==> src/rtl/trace_pkg.sv <==
// rtl/trace_pkg.sv - shared types, constants and entry layout for the retire trace buffer
package trace_pkg;

    typedef enum logic [1:0] {
        IDLE    = 2'd0,
        ARMED   = 2'd1,
        CAPTURE = 2'd2,
        FROZEN  = 2'd3
    } trace_state_t;

    localparam logic MODE_WRAP = 1'b0;
    localparam logic MODE_STOP = 1'b1;

    localparam int INSN_W    = 32;
    localparam int RD_ADDR_W = 5;

    // Packed entry layout: {cycle, pc, insn, rd_we, rd_addr, rd_data}
    function automatic int entry_width(input int xlen, input int cyc_w);
        return cyc_w + xlen + INSN_W + 1 + RD_ADDR_W + xlen;
    endfunction

endpackage

==> src/rtl/trace_ring_fifo.sv <==
// rtl/trace_ring_fifo.sv - generic DEPTH x W ring FIFO with overwrite-oldest and FWFT head
module trace_ring_fifo #(
    parameter int DEPTH = 16,
    parameter int W     = 8
) (
    input  logic                     clk,
    input  logic                     reset,
    input  logic                     clear,
    input  logic                     push,
    input  logic                     pop,
    input  logic                     overwrite_en,
    input  logic [W-1:0]             wdata,
    output logic [W-1:0]             head,
    output logic [$clog2(DEPTH):0]   count,
    output logic                     overwrite
);
    localparam int AW = $clog2(DEPTH);
    localparam int CW = AW + 1;

    logic [W-1:0]  r_mem [DEPTH];
    logic [AW-1:0] r_wr_ptr;
    logic [AW-1:0] r_rd_ptr;
    logic [CW-1:0] r_count;

    logic w_full;
    logic w_empty;
    logic w_do_pop;
    logic w_do_push;

    assign w_full    = (r_count == CW'(DEPTH));
    assign w_empty   = (r_count == '0);
    assign w_do_pop  = pop && !w_empty && !clear;
    // A push into a full ring is accepted only when a pop frees the slot or overwrite is allowed.
    assign w_do_push = push && !clear && (!w_full || w_do_pop || overwrite_en);
    assign overwrite = w_do_push && w_full && !w_do_pop;

    always_ff @(posedge clk) begin
        if (w_do_push) begin
            r_mem[r_wr_ptr] <= wdata;
        end
    end

    always_ff @(posedge clk or negedge reset) begin
        if (!reset) begin
            r_wr_ptr <= '0;
            r_rd_ptr <= '0;
            r_count  <= '0;
        end else if (clear) begin
            r_wr_ptr <= '0;
            r_rd_ptr <= '0;
            r_count  <= '0;
        end else begin
            if (w_do_push) begin
                r_wr_ptr <= r_wr_ptr + 1'b1;
            end
            if (w_do_pop || overwrite) begin
                r_rd_ptr <= r_rd_ptr + 1'b1;
            end
            if (w_do_push && !w_do_pop && !overwrite) begin
                r_count <= r_count + 1'b1;
            end else if (w_do_pop && !w_do_push) begin
                r_count <= r_count - 1'b1;
            end
        end
    end

    assign head  = w_empty ? '0 : r_mem[r_rd_ptr];
    assign count = r_count;

endmodule

==> src/rtl/trace_buffer.sv <==
// rtl/trace_buffer.sv - retire-trace capture with trigger, wrap/stop modes and drop accounting
module trace_buffer
    import trace_pkg::*;
#(
    parameter int XLEN   = 32,
    parameter int DEPTH  = 16,
    parameter int CYC_W  = 16,
    parameter int DROP_W = 8
) (
    input  logic                     clk,
    input  logic                     reset,
    input  logic                     en,
    input  logic                     clear,
    input  logic                     mode,
    input  logic                     trig_en,
    input  logic [XLEN-1:0]          trig_pc,
    input  logic                     retire_valid,
    input  logic [XLEN-1:0]          retire_pc,
    input  logic [INSN_W-1:0]        retire_insn,
    input  logic                     rd_we,
    input  logic [RD_ADDR_W-1:0]     rd_addr,
    input  logic [XLEN-1:0]          rd_data,
    output logic                     out_valid,
    input  logic                     out_ready,
    output logic [CYC_W-1:0]         out_cycle,
    output logic [XLEN-1:0]          out_pc,
    output logic [INSN_W-1:0]        out_insn,
    output logic                     out_rd_we,
    output logic [RD_ADDR_W-1:0]     out_rd_addr,
    output logic [XLEN-1:0]          out_rd_data,
    output logic [$clog2(DEPTH):0]   count,
    output logic                     overflow,
    output logic [DROP_W-1:0]        dropped,
    output logic [1:0]               state
);
    localparam int EW = entry_width(XLEN, CYC_W);
    localparam int CW = $clog2(DEPTH) + 1;

    logic [CYC_W-1:0]  r_cycle;
    trace_state_t      r_state;
    logic              r_overflow;
    logic [DROP_W-1:0] r_dropped;

    logic          w_hit;
    logic          w_want;
    logic          w_block;
    logic          w_push;
    logic          w_pop;
    logic          w_fills;
    logic          w_to_frozen;
    logic          w_overwrite;
    logic [EW-1:0] w_wdata;
    logic [EW-1:0] w_head;

    assign w_hit = retire_valid && (retire_pc == trig_pc);

    always_comb begin
        w_want = 1'b0;
        unique case (r_state)
            ARMED:   w_want = en && w_hit;
            CAPTURE: w_want = retire_valid;
            default: w_want = 1'b0;
        endcase
    end

    // In STOP mode a full buffer never accepts another entry, even with a pop in the same cycle.
    assign w_block     = (mode == MODE_STOP) && (count == CW'(DEPTH));
    assign w_push      = w_want && !w_block && !clear;
    assign w_pop       = out_valid && out_ready;
    assign w_fills     = w_push && !w_pop && (count == CW'(DEPTH - 1));
    assign w_to_frozen = w_want && (w_block || ((mode == MODE_STOP) && w_fills));
    assign w_wdata     = {r_cycle, retire_pc, retire_insn, rd_we, rd_addr, rd_data};

    trace_ring_fifo #(
        .DEPTH (DEPTH),
        .W     (EW)
    ) u_ring (
        .clk          (clk),
        .reset        (reset),
        .clear        (clear),
        .push         (w_push),
        .pop          (w_pop),
        .overwrite_en (mode == MODE_WRAP),
        .wdata        (w_wdata),
        .head         (w_head),
        .count        (count),
        .overwrite    (w_overwrite)
    );

    always_ff @(posedge clk or negedge reset) begin
        if (!reset) begin
            r_cycle    <= '0;
            r_state    <= IDLE;
            r_overflow <= 1'b0;
            r_dropped  <= '0;
        end else begin
            r_cycle <= r_cycle + 1'b1;
            if (clear) begin
                r_state    <= IDLE;
                r_overflow <= 1'b0;
                r_dropped  <= '0;
            end else begin
                if (w_overwrite) begin
                    r_overflow <= 1'b1;
                end
                if (((r_state == FROZEN) && retire_valid) || (w_want && w_block)) begin
                    if (r_dropped != '1) begin
                        r_dropped <= r_dropped + 1'b1;
                    end
                end
                unique case (r_state)
                    IDLE: begin
                        if (en) begin
                            r_state <= trig_en ? ARMED : CAPTURE;
                        end
                    end
                    ARMED: begin
                        if (!en) begin
                            r_state <= IDLE;
                        end else if (w_to_frozen) begin
                            r_state <= FROZEN;
                        end else if (w_hit) begin
                            r_state <= CAPTURE;
                        end
                    end
                    CAPTURE: begin
                        if (!en) begin
                            r_state <= IDLE;
                        end else if (w_to_frozen) begin
                            r_state <= FROZEN;
                        end
                    end
                    default: r_state <= FROZEN;
                endcase
            end
        end
    end

    assign out_valid = (count != '0);
    assign {out_cycle, out_pc, out_insn, out_rd_we, out_rd_addr, out_rd_data} = w_head;
    assign overflow  = r_overflow;
    assign dropped   = r_dropped;
    assign state     = r_state;

endmodule

==> config.mk <==
export PLATFORM = asap7
export DESIGN_NAME = trace_buffer
export DESIGN_NICKNAME = d
export VERILOG_FILES = /design/src/rtl/trace_pkg.sv /design/src/rtl/trace_ring_fifo.sv /design/src/rtl/trace_buffer.sv
export SDC_FILE = /design/constraint.sdc
export NUM_CORES = 1
export LEC_CHECK = 0
export BUFFER_PORTS_ARGS = -buffer_cell BUFx4_ASAP7_75t_R
export CORE_ASPECT_RATIO = 0.5
export CORE_MARGIN = 1
export CORE_UTILIZATION = 55
export CORNER = TC
export DETAILED_ROUTE_END_ITERATION = 8
export GPL_TIMING_DRIVEN = 0
export PLACE_DENSITY_LB_ADDON = 0.25
export SLEW_MARGIN = 20
export SYNTH_ARGS = -nofsm -noshare
export SYNTH_HDL_FRONTEND = slang
export SYNTH_SLANG_ARGS = --single-unit
==> constraint.sdc <==
# times in ps, capacitances in fF
create_clock -name clk -period 905 [get_ports clk]
set_input_delay 181 -clock clk [delete_from_list [all_inputs] [get_ports clk]]
set_output_delay 181 -clock clk [all_outputs]
set_load 1 [all_outputs]
==> results of run 1 <==
[kinds of logic after synthesis]
| logic type | share of synthesized area [%] |
|---|---|
| AO/OA/AOI/OAI | 25.6 |
| XOR/XNOR | 0.301 |
| adder cells (fa/ha/maj) | 0.0306 |
| buffers and inverters | 9.06 |
| flip-flops | 42.4 |
| other | 0.00328 |
| AND/OR/NAND/NOR | 22.6 |
[final cells by class]
class	count	area, sq um
fill	12700	979
multi-input combinational	6856	647
sequential	1928	566
buffer	991	82.1
clock buffer	129	47.3
inverter	885	38.8
timing repair buffer	250	25.5
tap	386	11.3
clock inverter	41	6.05
tie	40	1.75
[worst paths after layout]
path / start / to
min reg2reg: r_cycle[0]$_DFF_PN0_ / r_cycle[0]$_DFF_PN0_
min in group asynchronous: reset / dropped[4]$_DFFE_PN0P_
max: u_ring.r_rd_ptr[1]$_DFFE_PN0P_ / out_cycle[1]
min: r_cycle[0]$_DFF_PN0_ / r_cycle[0]$_DFF_PN0_
max reg2reg: u_ring.count[2]$_DFFE_PN0P_ / u_ring.count[3]$_DFFE_PN0P_
max in group asynchronous: reset / r_cycle[13]$_DFF_PN0_
[sequential cells by signal (all words and copies together) (netlist names)]
| register | cells |
|---|---|
| overflow | 1 |
| r_cycle | 16 |
| u_ring.count | 5 |
| u_ring.r_wr_ptr | 4 |
| u_ring.r_mem | 1888 |
| state | 2 |
| u_ring.r_rd_ptr | 4 |
| dropped | 8 |
[report_power, final]
| group | internal [uW] | switching (uW) |
|---|---|---|
| clock network | 1200 | 934 |
| logic | 1200 | 1130 |
| registers | 2760 | 113 |
[Yosys cell counts]
cell type	count	area share [%]
OA211x2	715	6.3
NAND2x1	1171	7.7
OR2x2	9	0.059
NOR2x1	621	4.1
AO221x1	1	0.011
AO32x1	2	0.017
INVx1	880	2.9
OR4x1	16	0.12
NOR3x1	3	0.036
OAI21x1	105	0.92
BUFx12f	44	0.87
TIEHIx1	1	0.0033
AO222x2	1	0.013
OR5x1	1	0.0087
AO22x1	14	0.14
INVx2	5	0.022
AND4x1	15	0.11
BUFx2	853	4.7
DFFHQNx1	1888	41
XOR2x2	20	0.24
BUFx6f	2	0.022
AND2x2	1086	7.1
OAI22x1	3	0.033
BUFx3	92	0.60
AOI22x1	12	0.13
AOI21x1	203	1.8
AO211x2	1	0.017
FAx1	2	0.031
AND5x1	5	0.044
XNOR2x2	5	0.060
OR3x1	378	2.5
DFFASRHQNx1	40	1.1
AND3x1	123	0.81
AND4x2	4	0.035
AO21x1	1499	9.8
OA21x2	841	6.4
[worst reg2reg max path, stage delays in order, from the launching register on]
cell         delay, ps
DFFASRHQNx1         83
AND4x1              54
AND3x1              40
OR2x2               29
AO21x1              44
BUFx3               46
NOR2x1              29
INVx2               17
FAx1                38
FAx1                52
OR3x1               29
AND5x1              45
AO211x2             25
[stage by stage]
| stage | utilization [%] | cell area (sq um) | hold WS (ps) | worst slack, ps | cells |
|---|---|---|---|---|---|
| floorplan | - | 1340 | 44.0 | 246 | 10700 |
| global placement | 57.1 | 1370 | 45.8 | 148 | 11300 |
| CTS | 59.3 | 1430 | 47.2 | 80.9 | 11500 |
| finish | 59.3 | 1430 | 47.5 | 89.9 | 11500 |
| global route | 59.3 | 1430 | 48.3 | 72.3 | 11500 |
| detailed placement | 57.1 | 1370 | 46.6 | 149 | 11300 |
[layer usage]
metal / vias up / global-route usage [%] / wire, microns
M7: - / 0 / 0
M1: 35600 / - / -
M5: 26 / 1.97 / 734
M4: 685 / 6.15 / 6010
M6: 0 / 0.0814 / 43
M2: 55000 / 41.7 / 14300
M3: 8213 / 32.6 / 17500
==> summary.txt, run 1 <==
Synthesis
  • Syn Area/Cell: about 0.13 sq um
  • Yosys reg bits: 1928
  • Yosys warnings: 1
  • Post-synthesis sequential area ratio: 42.4%
  • Mapped Cells: 10700
  • Yosys cell types: 36
  • Mapped cell area: between 1000 and 1500 sq um

Critical path
  • Max stage delay on crit path: ~77 ps
  • Worst-path maximum fanout: 10
  • Slowest cell on crit path: BUFx2
  • Worst path depth: 10
  • Worst path most repeated cell: BUFx2
  • Worst setup path class: flop to output port
  • Buf/Inv on CP: 6
  • Startpoint Class: flop
  • Critical-path cell list: BUFx2 -> INVx1 -> BUFx2 -> BUFx2 -> BUFx2 -> OA211x2 -> OR3x1 -> AND3x1 -> OA21x2 -> BUFx4
  • Cells on worst reg2reg path: 12
  • Crit path max-delay family: buffers and inverters
  • R2r setup slk: roughly 360 ps
  • CP required: 724 ps
  • CP Data Arrival Time: about 630 ps
  • CP endpoint kind: output port

Final layout
  • Most frequent cells in the layout: DFFHQNx1, AO21x1, NAND2x1
  • Fin nets: 11200
  • Antenna diodes: 0
  • Commonest non-fill, non-tap cell in the layout: DFFHQNx1
  • P&R area growth vs syn: 6.89%
  • Share of cells above drive strength 1: a little under two fifths

STA
  • Setup TNS: 0 ps
  • Min Clock Period, post-route: approximately 820 ps
  • Max-slew headroom: a little over two fifths
  • Worst Clk Skew: 13.8 ps
  • Slew Limit Fails: 0
  • Setup-failing EPs final: 0
  • RSZ-0062 raised after global routing: no
  • Final period utilization: between 90 and 100%
  • Peak Freq: ~1200 MHz
  • Slew @ Worst Pin: 185 ps
  • Final hold violation count: 0

Detailed routing
  • Vias: 99600
  • Routed WL: ~39 mm
  • DRT iter0 DRCs: 2480
  • Antenna viol nets, final: 0
  • DR pass1 iterations: 6
  • DRC violations left: 0
  • Vias/cell: ~8.7
  • Detailed-route wire length per cell: roughly 3.4 microns

Clock network
  • # hold bufs at CTS: 0
  • CTS tree: built
  • Clock network latency to the later pin of the worst-skew pair: ~110 ps
  • Total CTS buffers: 90
  • Clock buffer depth: 3
  • CTS clk-pin slew, worst paths: ~19 ps
  • Post-cts resize count: 0
  • CTS root buffer: BUFx16f
  • H-tree Lvls: 3
  • Post-CTS Setup Inserts: 0
  • Clock sinks: 1928

GRT
  • Gr usage total: approximately 17%
  • Vias in the first global route: 83700
  • GRT overflow: 0
  • First-pass GRT wire length: approximately 54 mm
  • Largest net degree at the start of global routing: between 40 and 50

Floorplanning
  • DIE HEIGHT: approximately 37 microns
  • Die ar.: roughly 2600 sq um
  • Row count: 128
  • Io pins: 277
  • Die Span X: 71.6 microns
  • Initial Util: 55.5%
  • Core area: 2400 sq um

Worst hold path
  • Hold Crit Depth: 0
  • Hold Crit Class: flop to flop

Power
  • PwrDens: about 5200 nW/um^2
  • VDD IR max: 2520 uV
  • Final Total Pwr: about 7300 uW
  • P_leak: 1.50 uW

Run
  • Max Cap Viol: 0

Placement
  • Detailed placement HPWL: roughly 28 mm
  • Gp weighted congestion: about 0.63
  • IO buf count: 250

Outcome
  • Status: finished clean
Power figures use the tool's default switching activity.
==> run 2, diff against run 1 <==
- BUFFER_PORTS_ARGS: -buffer_cell BUFx4_ASAP7_75t_R -> unset
- DONT_BUFFER_PORTS: unset -> 1
==> run 2 against run 1 <==
  * Non-clock buffer count down 250
  * Die area did not move
  * Sequential power about the same
  * Via count down 1.0%
  * Utilization decreased by 1.0 points
  * Hold slack got worse by 5.7 ps
  * Register-to-register slack better by 2 ps
  * Cell count is 2.2% lower
  * Total power decreased by 2.6%
  * Clock power rose by 2%
  * Largest cell class unchanged
  * Highest routed layer is now M7
==> summary.txt, run 2 (synthesized netlist as in run 1, its figures left out) <==
Outcome
  • Status: finished clean

STA
  • Setup-failing EPs final: 0
  • Slew Limit Fails: 0
  • Final worst slack: between 90 and 100 ps
  • Final period utilization: 89.3%
  • Peak Freq: about 1200 MHz
  • Max-slew headroom: a little under two fifths
  • Final hold violation count: 0
  • RSZ-0062 raised after global routing: no
  • Slew @ Worst Pin: between 150 and 200 ps
  • Setup TNS: 0 ps
  • Min Clock Period, post-route: around 810 ps
  • Worst Clk Skew: 13.3 ps

Critical path
  • CP endpoint kind: output port
  • Worst r2r dst: u_ring.count[3]$_DFFE_PN0P_
  • CP Launch Point: u_ring.r_rd_ptr[1]$_DFFE_PN0P_
  • Cells on worst reg2reg path: 12
  • Worst setup path class: flop to output port
  • CP required: about 720 ps
  • Crit Reg-Reg Startpoint: u_ring.count[2]$_DFFE_PN0P_
  • Worst-path maximum fanout: 10
  • Startpoint Class: flop
  • R2r setup slk: between 300 and 400 ps
  • CP Data Arrival Time: 627 ps
  • Crit path capture: out_cycle[1]

Final layout
  • P&R area growth vs syn: 5.07%
  • Fin nets: about 11000
  • Antenna diodes: 0
  • Most frequent cells in the layout: DFFHQNx1, AO21x1, NAND2x1
  • Share of cells above drive strength 1: between 30% and 40%
  • Commonest non-fill, non-tap cell in the layout: DFFHQNx1
  • Largest register FFs: roughly 1900
  • Reg with most FFs: u_ring.r_mem
  • Fillcell total: 12700
  • Fin area: approximately 1400 sq um

Detailed routing
  • Detailed-route wire length per cell: 3.43 microns
  • Antenna viol nets, final: 0
  • DRT iter0 DRCs: about 2300
  • DRC violations left: 0
  • Vias/cell: between 8 and 9
  • Routed WL: approximately 39 mm
  • DR pass1 iterations: 4
  • Vias: roughly 99000

Floorplanning
  • Row count: 128
  • Initial Util: 55.5%
  • Io pins: between 200 and 300
  • Die ar.: about 2600 sq um
  • DIE HEIGHT: 36.8 microns
  • Die Span X: about 70 microns
  • Core area: about 2400 sq um

Placement
  • Detailed placement HPWL: between 20 and 30 mm
  • Post-Place Setup Slack: between 150 and 200 ps
  • Gp weighted congestion: about 0.63
  • IO buf count: 0
  • Placed Area: 1350 sq um

Run
  • Max Cap Viol: 0

Clock network
  • CTS clk-pin slew, worst paths: approximately 17 ps
  • Post-CTS Setup Inserts: 0
  • H-tree Lvls: 3
  • Total CTS buffers: 90
  • Clock network latency to the later pin of the worst-skew pair: about 110 ps
  • # hold bufs at CTS: 0
  • Post-cts resize count: 0
  • CTS root buffer: BUFx16f
  • CTS tree: built
  • Clock sinks: slightly below 2000
  • Clock buffer depth: 3

GRT
  • GRT overflow: 0
  • First-pass GRT wire length: about 53 mm
  • Vias in the first global route: approximately 82000
  • Largest net degree at the start of global routing: 41
  • Gr usage total: around 17%

Power
  • P_leak: approximately 1.5 uW
  • Final Total Pwr: between 7000 and 8000 uW
  • PwrDens: approximately 5000 nW/um^2
  • VDD IR max: 2890 uV

Worst hold path
  • Hold Crit Class: input port to asynchronous set/reset pin
[run 2: cell types whose count changed in the layout (fill, tap and decap cells not counted), sizes merged]
cell     before   now
INV         918   912
CKINVDC       8     5
BUF        1370  1127
[run 2: worst min-delay path by stage]
| stage | slack [ps] | endpoint | cells past startpoint |
|---|---|---|---|
| final | 42 | state[0]$_DFFE_PN0P_ | 0 |
| after detailed placement | 46 | r_cycle[0]$_DFF_PN0_ | 0 |
| after global routing | 30 | dropped[3]$_DFFE_PN0P_ | 0 |
| after CTS | 21 | dropped[3]$_DFFE_PN0P_ | 0 |
| after floorplan | 44 | r_cycle[0]$_DFF_PN0_ | 0 |
| after global placement | 46 | r_cycle[0]$_DFF_PN0_ | 0 |
[run 2: per-stage QoR]
| stage | util, % | std cells | hold WS, ps |
|---|---|---|---|
| 2_1_floorplan | - | 10700 | 44.0 |
| 3_3_place_gp | 56.0 | 11100 | 45.9 |
| 3_5_place_dp | 56.0 | 11100 | 46.2 |
| 4_1_cts | 58.3 | 11300 | 21.0 |
| 5_1_grt | 58.3 | 11300 | 30.2 |
| 6_report | 58.3 | 11300 | 41.8 |
[run 2: worst max-delay path, cell delays in order, from the launching register on]
cell,delay [ps]
DFFASRHQNx1,55
BUFx2,47
INVx1,25
BUFx2,63
BUFx2,80
BUFx2,61
OA211x2,48
OR3x1,31
AND3x1,19
OA21x2,26
[run 2: routing by layer]
metal	GRT usage (%)	wire length, microns	vias up
M7	0.0611	16	-
M6	0.100	56	4
M5	2.14	837	47
M4	5.88	5940	768
M3	32.3	17300	8162
M2	42.0	14400	54500
M1	-	-	35100
[run 2: layout make-up]
class                   instances  area, sq um  share of cell area, %
tie cells                      40         1.75                  0.125
well taps                     386         11.3                  0.803
multi-input cells            6856          647                   46.2
clock inverters                32         4.45                  0.317
clock buffers                 136         50.1                   3.58
inverters                     885         38.8                   2.77
plain buffers                 991         82.1                   5.86
flip-flops and latches       1928          566                   40.4
[run 2: power breakdown]
part / leakage, uW / switching, uW / internal (uW)
combinational: 0.968 / 1090 / 998
clock: 0.0854 / 927 / 1270
sequential: 0.415 / 112 / 2760
==> run 3, diff against run 2 <==
- ABC_AREA: unset -> 1
==> run 3 against run 2 <==
  * Combinational power is 47% higher
  * Cell count is 11% lower
  * Highest routed layer unchanged
  * Largest cell class unchanged
  * Critical endpoint is now out_pc[31]
  * Total power grew 14%
  * Critical path type unchanged
  * Largest power group is now combinational logic
  * Die area shrank 5.8%
  * Clock skew increased by 2.4 ps
  * Register-to-register slack worse by 53 ps
==> summary.txt, run 3 <==
Outcome
  • Status: finished clean

Floorplanning
  • Row count: roughly 120
  • Die ar.: 2480 sq um
  • DIE HEIGHT: 35.7 microns
  • Core area: 2260 sq um
  • Die Span X: 69.5 microns
  • Initial Util: 55.5%
  • Io pins: about 280

Final layout
  • Fin nets: a little under 10000
  • Share of cells above drive strength 1: about a third
  • P&R area growth vs syn: 5.14%
  • Reg with most FFs: u_ring.r_mem
  • Largest register FFs: 1888
  • Most frequent cells in the layout: DFFHQNx1, OA21x2, AO21x1
  • Post-Layout Cell Count: between 9000 and 10000
  • Fillcell total: approximately 12000
  • Commonest non-fill, non-tap cell in the layout: DFFHQNx1
  • Antenna diodes: 0

STA
  • Slew Limit Fails: 0
  • Final hold violation count: 0
  • Final period utilization: roughly nine tenths
  • Worst Clk Skew: 15.7 ps
  • Final worst slack: 88.9 ps
  • Setup-failing EPs final: 0
  • RSZ-0062 raised after global routing: no
  • Slew @ Worst Pin: approximately 160 ps
  • Min Clock Period, post-route: 816 ps
  • Max-slew headroom: between 40% and 50%
  • WHS: 48.4 ps
  • Peak Freq: ~1200 MHz
  • Setup TNS: 0 ps

Clock network
  • Clock network latency to the later pin of the worst-skew pair: about 110 ps
  • Post-cts resize count: 0
  • H-tree Lvls: 3
  • Post-CTS Setup Inserts: 0
  • CTS root buffer: BUFx16f
  • Total CTS buffers: 90
  • Clock sinks: approximately 1900
  • Clock buffer depth: 3
  • # hold bufs at CTS: 0
  • CTS clk-pin slew, worst paths: approximately 18 ps
  • CTS tree: built

Placement
  • Post-Place Setup Slack: 176 ps
  • Gp weighted congestion: between 0.6 and 0.7
  • Placed insts: around 9800
  • IO buf count: 0
  • Detailed placement HPWL: approximately 30 mm

Synthesis
  • Yosys warnings: 1
  • Count leader, synth: DFFHQNx1
  • Mapped Cells: 9412
  • Compound-gate portion of the synthesized area: approximately a third
  • Syn Area/Cell: approximately 0.13 sq um
  • Post-synthesis sequential area ratio: between 40% and 50%
  • Yosys reg bits: around 1900
  • Top post-synthesis cells by area: DFFHQNx1, OA21x2, AO21x1, NAND2x1, NOR2x1
  • XOR/XNOR Fraction of Synth Area: less than 1%
  • Mapped cell area: 1250 sq um
  • Yosys cell types: 36
  • Share of the synthesized area in the top cell type: 44.0%
  • Cell taking the most area after synthesis: DFFHQNx1
  • Synth top cells by count: DFFHQNx1, OA21x2, AO21x1
  • Main combinational cell family by area after synthesis: compound AO/OA/AOI/OAI gates
  • Simple-gate share of the synthesized area: between 10% and 20%
  • Adder and majority gate portion of the synthesized area: less than 1%
  • Asr flop ratio synth: under 10%
  • Main synth FF type: DFFHQNx1

Detailed routing
  • DRC violations left: 0
  • Routed WL: 42.7 mm
  • Vias/cell: slightly below 10
  • DR pass1 iterations: 6
  • Vias: between 90000 and 100k
  • Antenna viol nets, final: 0
  • DRT iter0 DRCs: ~2400
  • Detailed-route wire length per cell: roughly 4.3 microns

GRT
  • GRT overflow: 0
  • Largest net degree at the start of global routing: just over 40
  • First-pass GRT wire length: around 57 mm
  • Gr usage total: around a fifth
  • Vias in the first global route: 77100

Power
  • P_leak: 1.35 uW
  • Clk pwr share: between 20% and 30%
  • Net Sw Frac: approximately a third
  • VDD IR max: about 3500 uV
  • Int Power: around 5400 uW
  • Seq pwr share: a little over a third
  • Combinational power share: a little under two fifths
  • Switching power: approximately 2700 uW
  • Final Total Pwr: around 8100 uW
  • PwrDens: approximately 6200 nW/um^2

Critical path
  • Worst setup path class: flop to output port
  • Startpoint Class: flop
  • R2r setup slk: about 300 ps
  • CP endpoint kind: output port
  • CP Data Arrival Time: around 640 ps
  • Worst-path maximum fanout: 10
  • CP required: between 700 and 800 ps

Worst hold path
  • Hold Crit Class: input port to asynchronous set/reset pin

Run
  • Max Cap Viol: 0
## run 3: cell type report
type	count	area (sq um)	share of cell area [%]
Sequential cell	1928	566	43.0
Buffer	922	71.5	5.43
Multi-Input combinational cell	6273	603	45.8
Tap cell	374	10.9	0.828
Clock buffer	140	49.4	3.75
Inverter	288	12.7	0.961
Tie cell	40	1.75	0.133
Clock inverter	25	2.29	0.174
## run 3: power by group through the flow
stage | clock (uW) | combinational, uW | sequential, uW
after floorplan | 0 | 2270 | 3010
after global placement | 0 | 2970 | 3020
after detailed placement | 0 | 2980 | 3020
after CTS | 2110 | 2990 | 2940
after global routing | 2180 | 3100 | 2930
final | 2140 | 3070 | 2930
## run 3: critical path, stage by stage, from the launching register on
cell	delay, ps
DFFASRHQNx1	55
BUFx2	42
NOR2x1	76
INVx1	57
BUFx2	65
BUFx2	67
OA21x2	39
OA211x2	36
OR3x1	37
AOI21x1	28
## run 3: kinds of logic (layout without fill, tap and decap cells)
family	Yosys count	in the layout
xor gates and xnor gates	40	40
DFF	1928	1928
adders and majority gates	2	2
buffers and inverters	1210	1375
other	1	40
and+or+nand+nor	2225	2225
AOI/OAI and AO/OA	4006	4006
## run 3: layer usage
metal | part of all wire [%] | routed length [microns] | vias to the layer above | global-route usage (%)
M6 | 0.15 | 64 | 8 | 0.194
M2 | 33 | 14100 | 53300 | 45.7
M1 | - | - | 32100 | -
M4 | 21 | 8870 | 893 | 11.9
M5 | 3.4 | 1440 | 44 | 4.07
M7 | 0.11 | 45 | - | 0.184
M3 | 43 | 18200 | 9657 | 35.8
## run 3: final timing paths
check / start / endpoint / cells after the start
worst max-delay path: u_ring.r_rd_ptr[0]$_DFFE_PN0P_ / out_pc[31] / 9
worst min-delay path: reset / u_ring.r_wr_ptr[2]$_DFFE_PN0P_ / 0
worst max register to register: u_ring.count[2]$_DFFE_PN0P_ / u_ring.r_mem[14][111]$_DFFE_PP_ / 10
worst min register to register: r_cycle[0]$_DFF_PN0_ / r_cycle[0]$_DFF_PN0_ / 0
max in group asynchronous: reset / overflow$_DFFE_PN0P_ / 0
min in group clk: r_cycle[0]$_DFF_PN0_ / r_cycle[0]$_DFF_PN0_ / 0
## run 3: stage by stage
stage	area [sq um]	util, %
2_1_floorplan	1250	-
3_3_place_gp	1270	56.0
3_5_place_dp	1270	56.0
4_1_cts	1320	58.3
5_1_grt	1320	58.3
6_report	1320	58.3
